File: config.mk
export PLATFORM = ihp-sg13g2
export DESIGN_NAME = fg_dac_spi_serializer
export DESIGN_NICKNAME = d
export VERILOG_FILES = /design/src/rtl/fg_dac_pkg.sv /design/src/rtl/fg_sample_clamp.sv /design/src/rtl/fg_dac_spi_serializer.sv
export SDC_FILE = /design/constraint.sdc
export NUM_CORES = 1
export LEC_CHECK = 0
export BUFFER_PORTS_ARGS = -buffer_cell sg13g2_buf_2
export CAP_MARGIN = 20
export CORE_ASPECT_RATIO = 1.25
export CORE_MARGIN = 24
export CORE_UTILIZATION = 60
export CTS_BUF_LIST = sg13g2_buf_4 sg13g2_buf_8
export CTS_CLUSTER_SIZE = 7
export DETAILED_ROUTE_END_ITERATION = 8
export PLACE_DENSITY = 0.89
export REMOVE_ABC_BUFFERS = 1
export SYNTH_ARGS = -nofsm -noshare
export SYNTH_HDL_FRONTEND = slang
export SYNTH_HIERARCHICAL = 1
export SYNTH_SLANG_ARGS = --single-unit
File: constraint.sdc
create_clock -name clk_i -period 3.9 [get_ports clk_i]
set_input_delay 0.195 -clock clk_i [delete_from_list [all_inputs] [get_ports clk_i]]
set_output_delay 0.195 -clock clk_i [all_outputs]
set_load 0.03 [all_outputs]
File: src/rtl/fg_dac_pkg.sv
// Shared constants for the waveform-generator DAC serializer: FSM state
// encodings, command nibble width and the default DAC command.
package fg_dac_pkg;

   localparam logic [1:0] ST_IDLE  = 2'd0;
   localparam logic [1:0] ST_SETUP = 2'd1;
   localparam logic [1:0] ST_SHIFT = 2'd2;
   localparam logic [1:0] ST_GAP   = 2'd3;

   localparam int         CMD_BITS        = 4;
   localparam logic [3:0] DAC_CMD_DEFAULT = 4'b0011;

   // Total bits clocked out per SPI frame: command nibble followed by the code.
   function automatic int frame_bits(input int dac_bitwidth);
      return CMD_BITS + dac_bitwidth;
   endfunction

endpackage

File: src/rtl/fg_sample_clamp.sv
// Offset add, saturation to the unsigned magnitude range and LSB truncation
// to the DAC code width. Purely combinational.
module fg_sample_clamp
   import fg_dac_pkg::*;
#(
   parameter int WAVEFORM_BITWIDTH = 16,
   parameter int DAC_BITWIDTH      = 12
)(
   input  logic signed [WAVEFORM_BITWIDTH:0]   sample,
   input  logic signed [WAVEFORM_BITWIDTH:0]   offset,
   output logic        [DAC_BITWIDTH-1:0]      code
);

   localparam int W = WAVEFORM_BITWIDTH;
   localparam int D = DAC_BITWIDTH;

   logic [W+1:0] sum;

   // Sign-extend both operands by one bit so the add cannot overflow; the sum
   // of two W+1 bit values spans [-2^(W+1), 2^(W+1)-2], so bit W+1 is the sign
   // and bit W flags a positive result above 2^W-1.
   always_comb begin
      sum = {sample[W], sample} + {offset[W], offset};
      if (sum[W+1]) begin
         code = '0;
      end else if (sum[W]) begin
         code = '1;
      end else begin
         code = sum[W-1 -: D];
      end
   end

   // Truncated LSBs are intentionally dropped.
   generate
      if (D < W) begin : g_trunc
         logic unused_lsbs;
         assign unused_lsbs = ^sum[W-D-1:0];
      end
   endgenerate

endmodule

File: src/rtl/fg_dac_spi_serializer.sv
// Downstream DAC stage of the waveform generator: offset/clamp each sample,
// hold it in a one-entry pending buffer and shift {command, code} out MSB-first
// to an SPI mode-0 DAC.
//
//   state    | meaning
//   ---------+-------------------------------------------------------------
//   ST_IDLE  | cs_n high, sclk low; loads the pending code when present
//   ST_SETUP | cs_n low, first bit on mosi, CLK_DIV cycles before first sclk
//   ST_SHIFT | sclk toggles every CLK_DIV cycles; mosi advances on falling edge
//   ST_GAP   | cs_n high for 2*CLK_DIV cycles (minimum CS high time)
module fg_dac_spi_serializer
   import fg_dac_pkg::*;
#(
   parameter int         WAVEFORM_BITWIDTH = 16,
   parameter int         DAC_BITWIDTH      = 12,
   parameter int         CLK_DIV           = 2,
   parameter logic [3:0] DAC_CMD           = DAC_CMD_DEFAULT
)(
   input  logic                                clk_i,
   input  logic                                rst_i,
   input  logic signed [WAVEFORM_BITWIDTH:0]   sample_i,
   input  logic                                sample_valid_i,
   input  logic signed [WAVEFORM_BITWIDTH:0]   offset_i,
   input  logic                                ovr_clr_i,
   output logic                                spi_sclk_o,
   output logic                                spi_mosi_o,
   output logic                                spi_cs_n_o,
   output logic                                busy_o,
   output logic                                overrun_o
);

   localparam int FRAME_BITS = frame_bits(DAC_BITWIDTH);
   localparam int EDGE_W     = $clog2(2*FRAME_BITS + 1);
   localparam int CNT_W      = $clog2(2*CLK_DIV) > 0 ? $clog2(2*CLK_DIV) : 1;

   localparam logic [CNT_W-1:0]  DIV_LAST  = CNT_W'(CLK_DIV - 1);
   localparam logic [CNT_W-1:0]  GAP_LAST  = CNT_W'(2*CLK_DIV - 1);
   localparam logic [EDGE_W-1:0] LAST_EDGE = EDGE_W'(2*FRAME_BITS - 1);

   logic [DAC_BITWIDTH-1:0] code;
   logic [DAC_BITWIDTH-1:0] pend_code;
   logic                    pend_valid;
   logic                    overrun;

   logic [1:0]              state;
   logic [CNT_W-1:0]        cnt;
   logic [EDGE_W-1:0]       edge_cnt;
   logic [FRAME_BITS-2:0]   shreg;
   logic                    sclk;
   logic                    mosi;
   logic                    cs_n;

   logic                    load;
   logic [FRAME_BITS-1:0]   load_frame;

   fg_sample_clamp #(
      .WAVEFORM_BITWIDTH (WAVEFORM_BITWIDTH),
      .DAC_BITWIDTH      (DAC_BITWIDTH)
   ) u_clamp (
      .sample (sample_i),
      .offset (offset_i),
      .code   (code)
   );

   assign load       = (state == ST_IDLE) && pend_valid;
   assign load_frame = {DAC_CMD, pend_code};

   // Pending buffer and sticky overrun; a new sample always wins over the
   // FSM consuming the buffer, and a sample on the load edge is not an overwrite.
   always_ff @(posedge clk_i) begin
      if (rst_i) begin
         pend_valid <= 1'b0;
         pend_code  <= '0;
         overrun    <= 1'b0;
      end else begin
         if (sample_valid_i) begin
            pend_code  <= code;
            pend_valid <= 1'b1;
         end else if (load) begin
            pend_valid <= 1'b0;
         end
         if (sample_valid_i && pend_valid && !load) begin
            overrun <= 1'b1;
         end else if (ovr_clr_i) begin
            overrun <= 1'b0;
         end
      end
   end

   // Frame sequencer: divider, SCLK edge counter, shift register and SPI pins.
   // The MSB goes straight to mosi at load, so shreg only holds the remainder.
   always_ff @(posedge clk_i) begin
      if (rst_i) begin
         state    <= ST_IDLE;
         cnt      <= '0;
         edge_cnt <= '0;
         shreg    <= '0;
         sclk     <= 1'b0;
         mosi     <= 1'b0;
         cs_n     <= 1'b1;
      end else begin
         case (state)
            ST_IDLE: begin
               cnt      <= '0;
               edge_cnt <= '0;
               sclk     <= 1'b0;
               if (load) begin
                  shreg <= load_frame[FRAME_BITS-2:0];
                  mosi  <= load_frame[FRAME_BITS-1];
                  cs_n  <= 1'b0;
                  state <= ST_SETUP;
               end
            end
            ST_SETUP: begin
               if (cnt == DIV_LAST) begin
                  cnt   <= '0;
                  state <= ST_SHIFT;
               end else begin
                  cnt <= cnt + CNT_W'(1);
               end
            end
            ST_SHIFT: begin
               if (cnt == DIV_LAST) begin
                  cnt      <= '0;
                  sclk     <= ~sclk;
                  edge_cnt <= edge_cnt + EDGE_W'(1);
                  if (sclk) begin
                     shreg <= {shreg[FRAME_BITS-3:0], 1'b0};
                     mosi  <= shreg[FRAME_BITS-2];
                     if (edge_cnt == LAST_EDGE) begin
                        cs_n  <= 1'b1;
                        mosi  <= 1'b0;
                        state <= ST_GAP;
                     end
                  end
               end else begin
                  cnt <= cnt + CNT_W'(1);
               end
            end
            ST_GAP: begin
               if (cnt == GAP_LAST) begin
                  cnt   <= '0;
                  state <= ST_IDLE;
               end else begin
                  cnt <= cnt + CNT_W'(1);
               end
            end
            default: begin
               state <= ST_IDLE;
            end
         endcase
      end
   end

   assign spi_sclk_o = sclk;
   assign spi_mosi_o = mosi;
   assign spi_cs_n_o = cs_n;
   assign busy_o     = (state != ST_IDLE);
   assign overrun_o  = overrun;

endmodule

======== Word-level counts from Yosys, hierarchy flattened ========
Cells that the tools add are included.
word-level totals
  logic and storage cells ................. 72
  memories kept ........................... 0
  bits in writable memories ............... 0
  bits in read-only memories .............. 0
  bits in latches ......................... 0
  bits in registers ....................... 42
  bits of input ports ..................... 38
  output and inout bits ................... 5
cells by class
  div/mod/pow operators ................... 0
  reduce and logical (&&, ||, !) cells .... 14
  add/subtract/negate cells ............... 3
  eq/ne operators ......................... 12
  shift-type cells ........................ 0
  $lt $le $gt $ge ......................... 0
  bitwise logic cells ..................... 1
  muxes and demuxes ....................... 32
  $mul .................................... 0
operators with widths
  operator               count
  $mux W15               3
  $pmux W15 S2           1
  $mux W12               2
  $add A17 B17 Y18       1
  $mux W2                8
  $ne A2 B2 Y1 const B   6
  $pmux W6 S2            1
  $mux W1                11
  $pmux W2 S4            1
  $reduce_bool A2 Y1     4
  $add A6 B1 Y6 const B  1
  $eq A2 B2 Y1 const B   3
  $eq A6 B5 Y1 const B   1
  $mux W6                1
  $pmux W1 S2            3
  $pmux W2 S3            1
  $reduce_and A6 Y1      1
  $reduce_and A5 Y1      1
  $eq A2 B1 Y1 const B   2
  $reduce_and A4 Y1      1
  $logic_and A1 B1 Y1    3
  $add A2 B1 Y2 const B  1
  $logic_not A2 Y1       1
  $reduce_and A2 Y1      1
  other kinds (3)        3

======== Longest topological paths before layout ========
Gate-level depths: netlist of the first run.
  depth in word-level cells ............... 5
  mapped depth ............................ 12
  gate-level depth less buffers ........... 10

======== Hierarchy ========
The synthesis of the first run kept the hierarchy.
by module, submodules not included
  module                 sequential area each (um2)  cells an instance  area an instance (um2)  times used
  fg_dac_spi_serializer  2057.5                      231                4004.2                  1
  fg_sample_clamp        0.0                         143                1496.8                  1

======== Worst setup path before layout of the first run ========
No wires, ideal clock.
  path kind ............................... input -> register
  start point ............................. input port offset_i[6]
  end point ............................... register pend_code[6]
  stages on the path ...................... 12
  buffers on the path ..................... 2
  slack ................................... 2.303 ns
  required time ........................... 3.774 ns
  setup time .............................. 0.126 ns
  data arrival time ....................... 1.470 ns
  cells stage by stage .................... or2_2 nand4_1 and4_1 a21o_1 buf_4 a221oi_1 o21ai_1 a21o_1 buf_8 a21oi_2 nand2_1 a21oi_1
between the ends
  cells in the longest elaborated chain, start to end .. 3
RTL lines
  element                 line                         RTL
  start: declaration      fg_dac_spi_serializer.sv:23  input logic signed [WAVEFORM_BITWIDTH:0] offset_i,
  $add A17 B17 Y18 *      fg_sample_clamp.sv:23        sum = {sample[W], sample} + {offset[W], offset};
  $mux W12                fg_sample_clamp.sv:26        end else if (sum[W]) begin
  $mux W12 *              fg_sample_clamp.sv:24        if (sum[W+1]) begin
  named net code[6]       fg_dac_spi_serializer.sv:40  logic [DAC_BITWIDTH-1:0] code;
  end signal: assignment  fg_dac_spi_serializer.sv:77  pend_code <= code;
  end: declaration        fg_dac_spi_serializer.sv:41  logic [DAC_BITWIDTH-1:0] pend_code;
The timed path passes the listed nets; every way through them passes the cells marked *.
A chain may end at the register's enable or synchronous reset.

======== Final worst setup path of the first run ========
  start point ............................. input port offset_i[6]
  end point ............................... register pend_code[11]
Same word-level chain as after synthesis.

==> results.txt, run 1 <==
The cell taking the most area after synthesis is sg13g2_dfrbpq_1. The number of max-fanout violations in the final report is 0. The H-tree was split into 3 levels. between 40 and 50 I/O pins were placed. The combined flip-flop and latch cell area is between 0.002 and 0.0025 mm^2. The number of DRC markers after the initial detailed-route iteration came out at around 180. At the pin with the least slew margin, the transition time is 314.1 ps. Dividing the detail-routed via count by the number of cells gives just under 6.

The clock slew at the register clock pins of the worst setup and hold paths came out at ~50 ps. The worst endpoint data arrival time came out at a little under 2000 ps. The floorplan die height came out at about 160 um. The maximum single-stage delay on the critical path came out at around 320 ps. The clock skew came out at ~7.3 ps. The total length of routed wires is 9.304 mm. After detailed routing, the number of remaining DRC violations is 0. On the critical path the largest part of the delay comes from compound AO/OA/AOI/OAI gates. The number of global-route vias before repair is about 2,700.

The initial utilization of the core area, before any placement, comes to a little over three fifths. In the post-synthesis netlist, the biggest area contributors are sg13g2_dfrbpq_1 37%, sg13g2_xnor2_1 5.8%, sg13g2_a21oi_1 5.8%, sg13g2_a21oi_2 5.5%, sg13g2_nor3_1 5.4%. The total iterations of the first detailed-routing run came out at 5.

The critical path required time came out at 4000 ps. During placement, the flow inserted port buffers numbering 42. The flow ran to the end, and the final reports show no timing, DRC or antenna violations. The class of the most critical setup path is in -> reg.

Counting stages on the worst path, the most repeated cell is sg13g2_a21oi_1. The number of rows created at floorplan came out at 27. Summed over all nets, the half-perimeter wirelength after detailed placement is about 7.6 mm. The routability congestion estimate is about 0.54. TritonCTS built the clock tree. Adding up every negative setup slack in the final design gives 0 ps. The post-CTS setup buffer count is 0. Together, buffers and inverters on the worst path number 2.

The static leakage power is about 180 nW. The x dimension of the die came out at 133.6 um. Fill cells in the final layout number roughly 440.

In this run, synthesis produced a sequential element count of between 40 and 50. For this run the aggregate overflow at the end of global routing stands at 0. The signal on the critical path passes through buf_2 -> or2_2 -> nand4_1 -> and4_1 -> a21o_1 -> a221oi_1 -> nor2_1 -> xnor2_1 -> buf_1 -> a21oi_1 -> nand2_1 -> a21oi_1.

The count of endpoints failing hold in the final timing report came out at 0. The fraction of power spent switching nets is about 22%. The worst setup path is launched from a primary input. The number of tap instances is 0.

The worst path in the final design needs a cycle of about 1900 ps, including I/O delays and setup. The cell area that synthesis handed to floorplanning was roughly 0.0055 mm^2. The max-slew violation total from the final report came to 0. The post-cts gate resize count came out at 0. The power share of the clock group is 18.5%. Setup repair after global routing left no endpoint under its margin. Once detail routing completed, the nets flagged for antenna violations numbered 0. The number of library cell types mapped by synthesis came out at 33. The maximum achievable frequency came out at approximately 540 MHz.

The detailed router placed 2,784 vias in this run. The post-route netlist has ~16% of its cells at a drive strength greater than 1. The worst IR drop on VDD came out at between 1 and 1.5 mV. The worst setup path is captured at a flop.

Hold repair after CTS inserted 0 buffers. In this run the deepest clock path goes through 2 buffers. The cell internal power dissipation is about 800 uW. The worst pin sits at a relative slew slack of 87.47%. The primary flip-flop cell chosen by synthesis mapping is sg13g2_dfrbpq_1. Of all nets on the critical path, the largest fanout is 8.

For this design, the slowest cell found on the critical path is sg13g2_a221oi_1. The design area is 0.006231 mm^2. The clock latency of the later-clocked register in the worst-skew pair is about 230 ps. The part of the power in combinational logic is between 10% and 20%. Setup violations remaining at the end of the flow were counted as 0. Counting instances in the post-synthesis netlist gives the leading cell types as 42 x sg13g2_dfrbpq_1, 38 x sg13g2_nand2_1, 35 x sg13g2_a21oi_1, 33 x sg13g2_nor3_1, 24 x sg13g2_nor2_1.

The share of the synthesized area in the top cell type came out at 37.40%. Across every metal layer, demand over resource in global routing totals about 6.4%. The sink count of the clock tree came out at 42.

The core region is 0.008720 mm^2. The path class of the tightest hold or removal check is in -> reg. The register area share after synthesis is between 30% and 40%.

The first-pass GRT wire length came out at around 15 mm. Dividing the detail-routed wire length by the instance count gives 19.63 um. In this run the clock root is driven by a sg13g2_buf_4. The synthesis-to-layout area growth came out at 13.26%. Dividing the final minimum period by the clock period gives between 40% and 50%. The post-synthesis area per instance came out at about 15 um^2. The placement-stage cell area is roughly 0.0061 mm^2.

The area occupied by multi-input gates is about 0.0031 mm^2. After the last flow step, the layout net total stands at between 500 and 600. The initial antenna violation count is 0. The most used standard cell by instance count after synthesis is sg13g2_dfrbpq_1. Entering global routing, the biggest net connects 9 pins. The power density of the placed cells is about 160 mW/mm^2. Summed over all nets, the switching power comes to 216.6 uW. The fraction of power consumed by sequential logic is between 60% and 70%. The number of buffers created by CTS is 9. During synthesis, Yosys emitted a total of 4 warnings. The die covers roughly 0.021 mm^2.

The cell count after synthesis is about 370. 0 antenna diodes ended up in the layout. The number of max-cap violations is 0.
## per-layer routing
| layer | global-route usage (%) | vias to the layer above | routed length, um |
|---|---|---|---|
| Metal2 | 17.11 | 1186 | 4969 |
| Metal4 | 0 | 0 | 448 |
| Metal1 | - | 1501 | - |
| Metal3 | 9.210 | 97 | 3886 |
| Metal5 | 0 | - | 0 |
## power by group through the flow
stage	logic (mW)	clock network [mW]	registers [mW]
finish	0.186	0.184	0.627
global route	0.208	0.208	0.629
CTS	0.185	0.190	0.627
detailed placement	0.185	0	0.635
global placement	0.179	0	0.633
floorplan	0.123	0	0.635
## worst paths after layout
check / from / endpoint / slack, ps / cells past startpoint
min: rst_i / edge_cnt[0] / 80 / 2
max: offset_i[6] / pend_code[11] / 2040 / 12
min reg2reg: shreg[9] / shreg[9] / 300 / 2
max reg2reg: cnt[0] / shreg[11] / 2440 / 6
## layout by cell type (no fill, tap or decap)
master and n:
sg13g2_nor3_1 33, sg13g2_and4_1 2, sg13g2_or2_2 1, sg13g2_tiehi 42, sg13g2_buf_1 24, sg13g2_mux2_1 12, sg13g2_nand2_1 38, sg13g2_inv_1 17
sg13g2_a221oi_1 8, sg13g2_nor2b_1 4, sg13g2_a21o_1 7, sg13g2_nor3_2 1, sg13g2_nand2b_1 16, sg13g2_dfrbpq_1 42, sg13g2_or2_1 7, sg13g2_nor2b_2 1
sg13g2_nor2_1 24, sg13g2_nand3b_1 2, sg13g2_buf_4 9, sg13g2_and2_1 4, sg13g2_nor4_1 5, sg13g2_xnor2_1 22, sg13g2_a22oi_1 5, sg13g2_or3_1 1
sg13g2_a21oi_2 21, sg13g2_o21ai_1 22, sg13g2_xor2_1 5, sg13g2_nand4_1 4, sg13g2_buf_2 42, sg13g2_nand3_1 18, sg13g2_a21oi_1 35
## cells by family (layout without fill, tap and decap cells)
kind of cell | Yosys count | after routing | synth area share (%)
compound gates | 98 | 98 | 19.65
xor+xnor | 27 | 27 | 7.124
buf+inv | 33 | 92 | 6.300
flops | 42 | 42 | 37.40
mux | 12 | 12 | 3.958
other cells | 1 | 42 | 0.1319
simple gates | 161 | 161 | 25.43
## per-stage QoR
| step | hold WS (ps) | setup slack, ps | util, % | std cells | total power [mW] |
|---|---|---|---|---|---|
| floorplan | 247.7 | 2048 | - | 393 | 0.7579 |
| global placement | 277.4 | 1908 | 69.58 | 459 | 0.8122 |
| detailed placement | 285.8 | 1820 | 69.58 | 459 | 0.8192 |
| CTS | 71.20 | 2060 | 71.45 | 474 | 1.002 |
| global route | 55.78 | 1883 | 71.45 | 474 | 1.044 |
| finish | 82.65 | 2043 | 71.45 | 474 | 0.9975 |
## state kept, by name, summed over array words and instances, names as in the netlist
register    flops
state           2
spi_sclk_o      1
pend_valid      1
spi_cs_n_o      1
shreg          15
pend_code      12
cnt             2
overrun_o       1
spi_mosi_o      1
edge_cnt        6
## final cells by class
cell class	instances	share of cell area (%)
multi-input cells	298	49.59
clock inverters	6	0.5242
repair buffers	66	8.911
flip-flops and latches	42	33.02
clock buffers	9	2.097
inverters	11	0.9610
tie cells	42	4.892
(Power assumes the default switching activity.)
==> inputs of run 2 (changes only) <==
CORE_UTILIZATION = 54   (was 60)
PLACE_DENSITY = 0.85   (was 0.89)
clock period = 1.68 ns   (was 3.9 ns; I/O delays follow)
==> results.txt, run 2 (synthesis gave the netlist of run 1 again) <==
The utilization after layout came out at 63.35% (-8.1 points). The post-layout minimum cycle time is around 1400 ps. The number of max-fanout violations in the final report is 0 (unchanged). The total length of routed wires is 9.769 mm (+5.0%).

The pin count of the biggest net entering global routing came out at 9 (unchanged). The Metal3 wire length came out at 3.800 mm (-2.2%). The count of vias placed by the detailed router is 2,731 (-1.9%). The max-slew violation total from the final report is 0 (unchanged). The run finished with clean final reports.

The post-place setup slack came out at 31.05 ps (-1789 ps). The x dimension of the die came out at 138.3 um (+3.5%). The worst endpoint data arrival time was 1510 ps (-450 ps).

The total of endpoints with negative setup slack in the final report came to 0 (unchanged). The design area came out at 0.006267 mm^2 (+0.58%). The core outline area is 0.009892 mm^2 (+13%). The combined flip-flop and latch cell area came out at 0.002058 mm^2 (unchanged). The count of hold-fix buffers inserted at cts was 0 (unchanged). The worst-case setup margin in the final layout was 277.1 ps (-1766 ps).

The remaining global-route overflow came to 0 (unchanged). The slew at the pin with the worst max-slew slack is 278.4 ps (-35.74 ps). The maximum single-stage delay on the critical path came to 240 ps (-80 ps). The detailed-route vias per instance came out at 5.713 (-2.7%). The post-cts gate resize count is 0 (unchanged). The number of primary I/O pins came to 43 (unchanged). The static leakage power came out at 251.9 nW (+37%).

The routability congestion estimate was 0.5053 (-6.2%). The Metal2 wire length is 5.774 mm (+16%). The worst-case hold slack is 56.02 ps (-26.64 ps). The critical path buffer and inverter count came out at 2 (unchanged). The clock latency of the later-clocked register in the worst-skew pair came out at 230 ps (about the same).

The family of cells with the greatest summed delay on the critical path is compound AO/OA/AOI/OAI gates. The worst setup path is of the in -> reg kind. The master cell of the clock root buffer is sg13g2_buf_4.

The worst setup path is captured at a flop. STA classifies the critical path startpoint as a primary input. The largest register by flop count is shreg.

The min-delay analysis places its worst path in the category in -> reg. The headroom to the max-slew limit was 88.90% (+1.4 points). The placement-stage cell area came out at 0.006104 mm^2 (+0.60%). The number of global-route vias before repair is 2,686 (+0.30%). The total of buffers placed on input and output ports is 42 (unchanged).

Derived from the worst setup path, the maximum achievable clock frequency is a little over 700 MHz. The initial core utilization came out at 55.61% (-7.5 points). The level count of the clock H-tree came out at 3 (unchanged). The number of tap instances came out at 0 (unchanged).

The count of endpoints failing hold in the final timing report came out at 0 (unchanged). The top cell types in the final layout, fill and taps aside, are 46 x sg13g2_buf_2, 42 x sg13g2_dfrbpq_1, 42 x sg13g2_tiehi, 38 x sg13g2_nand2_1, 35 x sg13g2_a21oi_1. The final period utilization came out at 83.50%. The number of placed cells counting well taps came out at 463 (+0.87%). The final routed wire length divided by cell count came to 20.44 um (+4.1%). The total negative slack for setup checks was 0 ps (unchanged).

The sink count of the clock tree was 42 (unchanged). The worst IR drop on VDD came to 2.659 mV (+130%). The library cell used most frequently in the layout, excluding fill and tap cells, is sg13g2_buf_2. The final layout net count is 512 (+0.79%).

The number of max-cap violations came out at 0 (unchanged). The clock slew at the register clock pins of the worst setup and hold paths came to 40 ps (about the same). The number of DRC markers after the initial detailed-route iteration is 133 (-24%).

The flip-flop count of the largest register after layout is 15 (unchanged). The post-CTS setup buffer count came out at 0 (unchanged). The clock skew is 3.164 ps (-4.100 ps).

Among the stages of the critical path, the cell type that occurs most often is sg13g2_o21ai_1. The share of post-route cells with drive strength above 1 came out at 16.53% (+0.70 points). The area of the die is 0.02224 mm^2 (+7.3%). The number of buffers between clock root and the deepest sink came out at 2 (unchanged). The number of rows created at floorplan came out at 29 (+7.4%). The initial antenna violation count is 0 (unchanged). The overall global routing resource usage came out at 6.155% (-0.20 points). The first-pass GRT wire length is 16.03 mm (+5.4%).

The number of nets still failing antenna checks after routing is 0 (unchanged). The HPWL after detailed placement came out at 7.899 mm (+3.8%). The number of buffers created by CTS came out at 9 (unchanged). The filler cell count in the final layout came out at 534 (+23%). The floorplan die height is 160.8 um (+3.7%). In the final layout, the registers with the most flip-flops are shreg: 15 flops, pend_code: 12 flops, edge_cnt: 6 flops. The total design power is 2.341 mW (+130%). The signal on the critical path passes through buf_2 -> o21ai_1 -> a221oi_1 -> o21ai_1 -> a21o_1 -> a221oi_1 -> o21ai_1 -> a21o_1 -> buf_2 -> a21oi_1 -> nand2_1 -> a21oi_1.

The DRC violation count after routing came out at 0 (unchanged). The area occupied by multi-input gates was 0.003090 mm^2 (unchanged). The power density of the placed cells came out at 373.5 mW/mm^2 (+130%).

The critical path required time came out at 1790 ps (-2210 ps). The filler-free cell count of the finished design was 478 (+0.84%). For this design, the slowest cell found on the critical path is sg13g2_a221oi_1.

The Metal4 wire length is 194 um (-57%). The total inserted antenna cells came out at 0 (unchanged). The largest fanout of any net on the critical path was 8 (unchanged). TritonCTS built the clock tree. The synthesis-to-layout area growth is 13.92%.

Setup repair after global routing left no endpoint under its margin. The total iterations of the first detailed-routing run came to 4 (-1).
-- run 2: cell types whose count changed in the layout (fill, tap and decap cells not counted), sizes merged --
cell	before	now
buf	75	79
-- run 2: path summary, 6_finish.rpt --
check                                 start       endpoint  slack (ps)  depth (start not counted)
worst max-delay path            offset_i[6]  pend_code[11]         280                         12
worst min-delay path              ovr_clr_i      overrun_o          60                          3
worst max register to register       cnt[0]       shreg[4]         340                          5
worst min register to register     shreg[8]       shreg[8]         290                          2
-- run 2: worst register-to-register path, stage by stage (launching register included) --
cell and delay, ps:
sg13g2_dfrbpq_1 260, sg13g2_nor2b_2 240, sg13g2_a21o_1 300, sg13g2_buf_2 210, sg13g2_a21oi_1 90, sg13g2_nor3_1 110
-- run 2: final cells by class --
| class | instances | share of cell area, % |
|---|---|---|
| Tie cell | 42 | 4.864 |
| Timing Repair Buffer | 70 | 9.438 |
| Clock buffer | 9 | 2.085 |
| Inverter | 11 | 0.9554 |
| Multi-Input combinational cell | 298 | 49.31 |
| Sequential cell | 42 | 32.83 |
| Clock inverter | 6 | 0.5211 |
-- run 2: per-layer routing --
layer | vias to the layer above | GRT usage (%) | part of all wire (%)
Metal5 | - | 0 | 0
Metal4 | 0 | 0.04151 | 2.0
Metal3 | 46 | 7.975 | 39
Metal2 | 1179 | 17.85 | 59
Metal1 | 1506 | - | -
-- run 2: where the power goes --
group | switching [mW] | total (mW) | internal, mW
clock network | 0.235 | 0.442 | 0.207
logic | 0.260 | 0.445 | 0.184
registers | 0.0273 | 1.45 | 1.43
total | 0.522 | 2.34 | 1.82
==> inputs of run 3 (changes only) <==
ABC_AREA = 1   (was not set)
PLACE_DENSITY = 0.86   (was 0.85)
clock period = 1.1 ns   (was 1.68 ns; I/O delays follow)
==> results.txt, run 3 <==
The power share of the clock group is 12.7% (-6.2 points). By area the synthesized netlist is led by sg13g2_dfrbpq_1 41%, sg13g2_nand2_1 8.9%, sg13g2_a21oi_1 8.2%, sg13g2_o21ai_1 5.4%, sg13g2_a21oi_2 4.6%. The total of endpoints with negative setup slack in the final report came to 12 (+12).

The flip-flop count of the largest register after layout is 15 (unchanged). The power density of the placed cells came out at 772.6 mW/mm^2 (+110%). The post-layout minimum cycle time came out at between 1500 and 2000 ps. The final layout net count came to 592 (+16%). The post-place setup slack is -583.2 ps (-614.3 ps). The first-pass GRT wire length is 16.26 mm (+1.4%). The signal on the critical path passes through buf_2 -> xor2_1 -> nand3_1 -> nand3_1 -> nand3_1 -> nand2_2 -> nand3_1 -> nand2_1 -> nand3_1 -> nand2_2 -> nand2_2 -> nand2_2 -> nand2_2 -> buf_1 -> nand2_2 -> nand2_2 -> nand2_2 -> inv_4 -> buf_8 -> a21oi_2 -> inv_1 -> a21oi_1. The routability congestion estimate came to 0.4996 (-1.1%). The worst endpoint data arrival time came out at 1700 ps (+190 ps).

The cell taking the most area after synthesis is sg13g2_dfrbpq_1. The floorplan die height came out at 156.3 um (-2.9%). The worst IR drop on VDD came to 8.714 mV (+230%). The clock skew was 4.993 ps (+1.828 ps). The number of DRC markers after the initial detailed-route iteration came out at 181 (+36%). The design area is 0.006713 mm^2 (+7.1%). The detailed-route vias per instance is 5.262 (-7.9%). The worst-case setup margin in the final layout came to -500.6 ps (-777.7 ps). Among all stages on the critical path, the largest delay is contributed by sg13g2_nand3_1. The number of global-route vias before repair came out at 2,762 (+2.8%). The maximum achievable frequency is around 620 MHz.

The clock slew at the register clock pins of the worst setup and hold paths was 40 ps (about the same). The count of endpoints failing hold in the final timing report is 0 (unchanged). The net load switching power came to 1.507 mW (+190%).

Among cell families on the critical path, the largest total delay comes from simple AND/OR/NAND/NOR gates. The pin count of the biggest net entering global routing came out at 9 (unchanged). Counting instances in the post-synthesis netlist gives the leading cell types as 62 x sg13g2_nand2_1, 46 x sg13g2_a21oi_1, 42 x sg13g2_dfrbpq_1, 42 x sg13g2_inv_1, 30 x sg13g2_o21ai_1.

The number of buffers created by CTS came to 9 (unchanged). The placement-stage cell area came out at 0.006122 mm^2 (+0.30%). The number of max-cap violations came out at 0 (unchanged). The largest register by flop count is shreg. The XOR/XNOR share of the synthesized area is 2.581% (-4.5 points). After layout, the worst path uses 145.5% of the clock period. The initial core utilization is 57.41% (+1.8 points). sg13g2_nand2_1 is the most common cell in the netlist.

The most prevalent standard cell on the critical path is sg13g2_nand2_2. The post-synthesis compound-gate area fraction is 19.32% (-0.34 points). The share of synthesized cell area in and, or, nand and nor gates is 28.35% (+2.9 points). The primary flip-flop cell chosen by synthesis mapping is sg13g2_dfrbpq_1. The largest fanout of any net on the critical path is 7 (-1). The area of the die is 0.02103 mm^2 (-5.4%).

The remaining global-route overflow came to 0 (unchanged). The run finished, with violations left. The number of primary I/O pins came out at 43 (unchanged). The initial antenna violation count came out at 0 (unchanged). The fraction of power consumed by sequential logic is 53.1% (-9.0 points). In the layout the commonest cells are 89 x sg13g2_buf_1, 56 x sg13g2_nand2_1, 46 x sg13g2_inv_1, 43 x sg13g2_a21oi_1, 42 x sg13g2_tiehi. The number of buffers between clock root and the deepest sink came out at 2 (unchanged). The number of flip-flops and latches in the synthesized netlist is 42 (unchanged). The level count of the clock H-tree was 3 (unchanged). The final reports fail on setup timing. The total design power came to 5.186 mW (+120%).

The overall global routing resource usage is 6.843% (+0.69 points). TritonCTS built the clock tree. The share of the synthesized area in the top cell type came out at 40.65% (+3.2 points). The total iterations of the first detailed-routing run is 4 (unchanged). The Metal4 wire length is 708 um (+260%). The critical path required time came out at 1200 ps (-590 ps). The nature of the critical path startpoint is a primary input. The netlist area before placement came out at 0.005062 mm^2 (-8.0%). The cell internal power dissipation came to 3.679 mW (+100%). The largest registers in the layout are shreg: 15 flops, pend_code: 12 flops, edge_cnt: 6 flops. STA classifies the critical path endpoint as a flop. The multiplexer share of the synthesized area is 0% (-4.0 points). The cell count after synthesis came out at 371 (-0.80%). The register area share after synthesis is 40.65% (+3.2 points). The HPWL after detailed placement came out at 7.566 mm (-4.2%).

The cell sitting at the root of the clock tree is a sg13g2_buf_4. The Metal3 wire length is 3.456 mm (-9.1%). The number of tap instances came to 0 (unchanged). The part of the power in combinational logic is 34.2% (+15 points). The total of warnings raised by yosys came out at 4 (unchanged).

The post-synthesis area per instance came out at 13.64 um^2 (-7.2%). The total of buffers placed on input and output ports came out at 42 (unchanged). The critical path buffer and inverter count is 5 (+3). The core outline area is 0.008818 mm^2 (-11%). The headroom to the max-slew limit is 92.73% (+3.8 points).

The clock latency of the later-clocked register in the worst-skew pair is 230 ps (about the same). The x dimension of the die is 134.6 um (-2.7%). The slew at the pin with the worst max-slew slack was 182.3 ps (-96.09 ps).

The total inserted antenna cells is 0 (unchanged). The number of rows created at floorplan came to 27 (-6.9%). The number of nets still failing antenna checks after routing is 0 (unchanged). The path type of the worst min-delay path is in -> reg.

The sink count of the clock tree came out at 42 (unchanged). The number of max-fanout violations in the final report came out at 0 (unchanged). The Metal2 wire length is 5.989 mm (+3.7%). The static leakage power came to 177.3 nW (-30%).

The number of library cell types mapped by synthesis is 29 (-12%). Setup repair after global routing could not meet its margin everywhere. The DRC violation count after routing was 0 (unchanged). The maximum single-stage delay on the critical path was 150 ps (-90 ps).

The count of hold-fix buffers inserted at cts is 0 (unchanged). The final routed wire length divided by cell count came out at 18.20 um (-11%). The largest family of logic cells by synthesized area is simple AND/OR/NAND/NOR gates. The synthesis-to-layout area growth is 32.62%. The max-slew violation total from the final report was 0 (unchanged). The count of vias placed by the detailed router came to 2,936 (+7.5%).

The total length of routed wires is 10.15 mm (+3.9%). The most frequent standard cell in the layout excluding fill and tap cells is sg13g2_buf_1. The fraction of power spent switching nets is 29.06% (+6.7 points).

The class of the most critical setup path is in -> reg. The share of post-route cells with drive strength above 1 came out at 22.22% (+5.7 points).
run 3: cell types whose count changed after synthesis, sizes merged, moves of 7 or more:
cell / before / now
inv: 11 / 45
nand2b: 16 / 9
xnor2: 22 / 4
nand2: 38 / 77
o21ai: 22 / 30
nor3: 34 / 8
buf: 22 / 12
mux2: 12 / 0
nor2b: 5 / 15
run 3: final cells by class:
class                   count  area [um^2]
tie cells                  42        304.8
clock buffers               9        130.6
multi-input cells         271         2604
repair buffers            143         1319
clock inverters             6        32.66
fillers                   387         2105
inverters                  45        261.3
flip-flops and latches     42         2061
run 3: per-stage QoR:
stage	cells	hold WS [ps]	utilization, %	TNS (ps)
finish	558	36.10	76.13	-5566
CTS	556	23.83	75.25	-3466
detailed placement	513	270.8	69.42	-6522
global placement	512	263.1	69.34	-5144
floorplan	400	107.7	-	-5678
global route	558	18.03	76.13	-6581
run 3: power by group through the flow:
stage / registers (mW) / logic [mW] / clock network [mW]
after floorplan: 2.75 / 1.03 / 0
after global placement: 2.75 / 1.54 / 0
after detailed placement: 2.77 / 1.61 / 0
after CTS: 2.75 / 1.71 / 0.680
after global routing: 2.78 / 1.96 / 0.745
final: 2.75 / 1.77 / 0.661
run 3: logic make-up after synthesis:
group / after synthesis
AND/OR/NAND/NOR: 166
buffers and inverters: 57
XOR/XNOR: 9
AO/OA/AOI/OAI: 96
other: 1
flip-flops: 42
run 3: routing by layer:
metal / part of all wire (%) / GRT usage [%] / up-vias
Metal1: - / - / 1573
Metal2: 59 / 19.43 / 1248
Metal3: 34 / 8.514 / 115
Metal4: 7.0 / 0.7719 / 0
Metal5: 0 / 0 / -
run 3: timing repair:
item,CTS,global route
pin swaps,6,2
endpoints found under the setup margin,18,32
setup buffers,29,6
gates resized for setup,16,12
run 3: path summary, 6_finish.rpt:
path / startpoint / to / slack, ps / depth (start not counted)
min reg2reg: edge_cnt[5] / edge_cnt[5] / 300 / 2
max: sample_i[4] / pend_code[4] / -500 / 22
min: sample_valid_i / pend_code[11] / 40 / 2
max reg2reg: state[0] / shreg[12] / 60 / 6
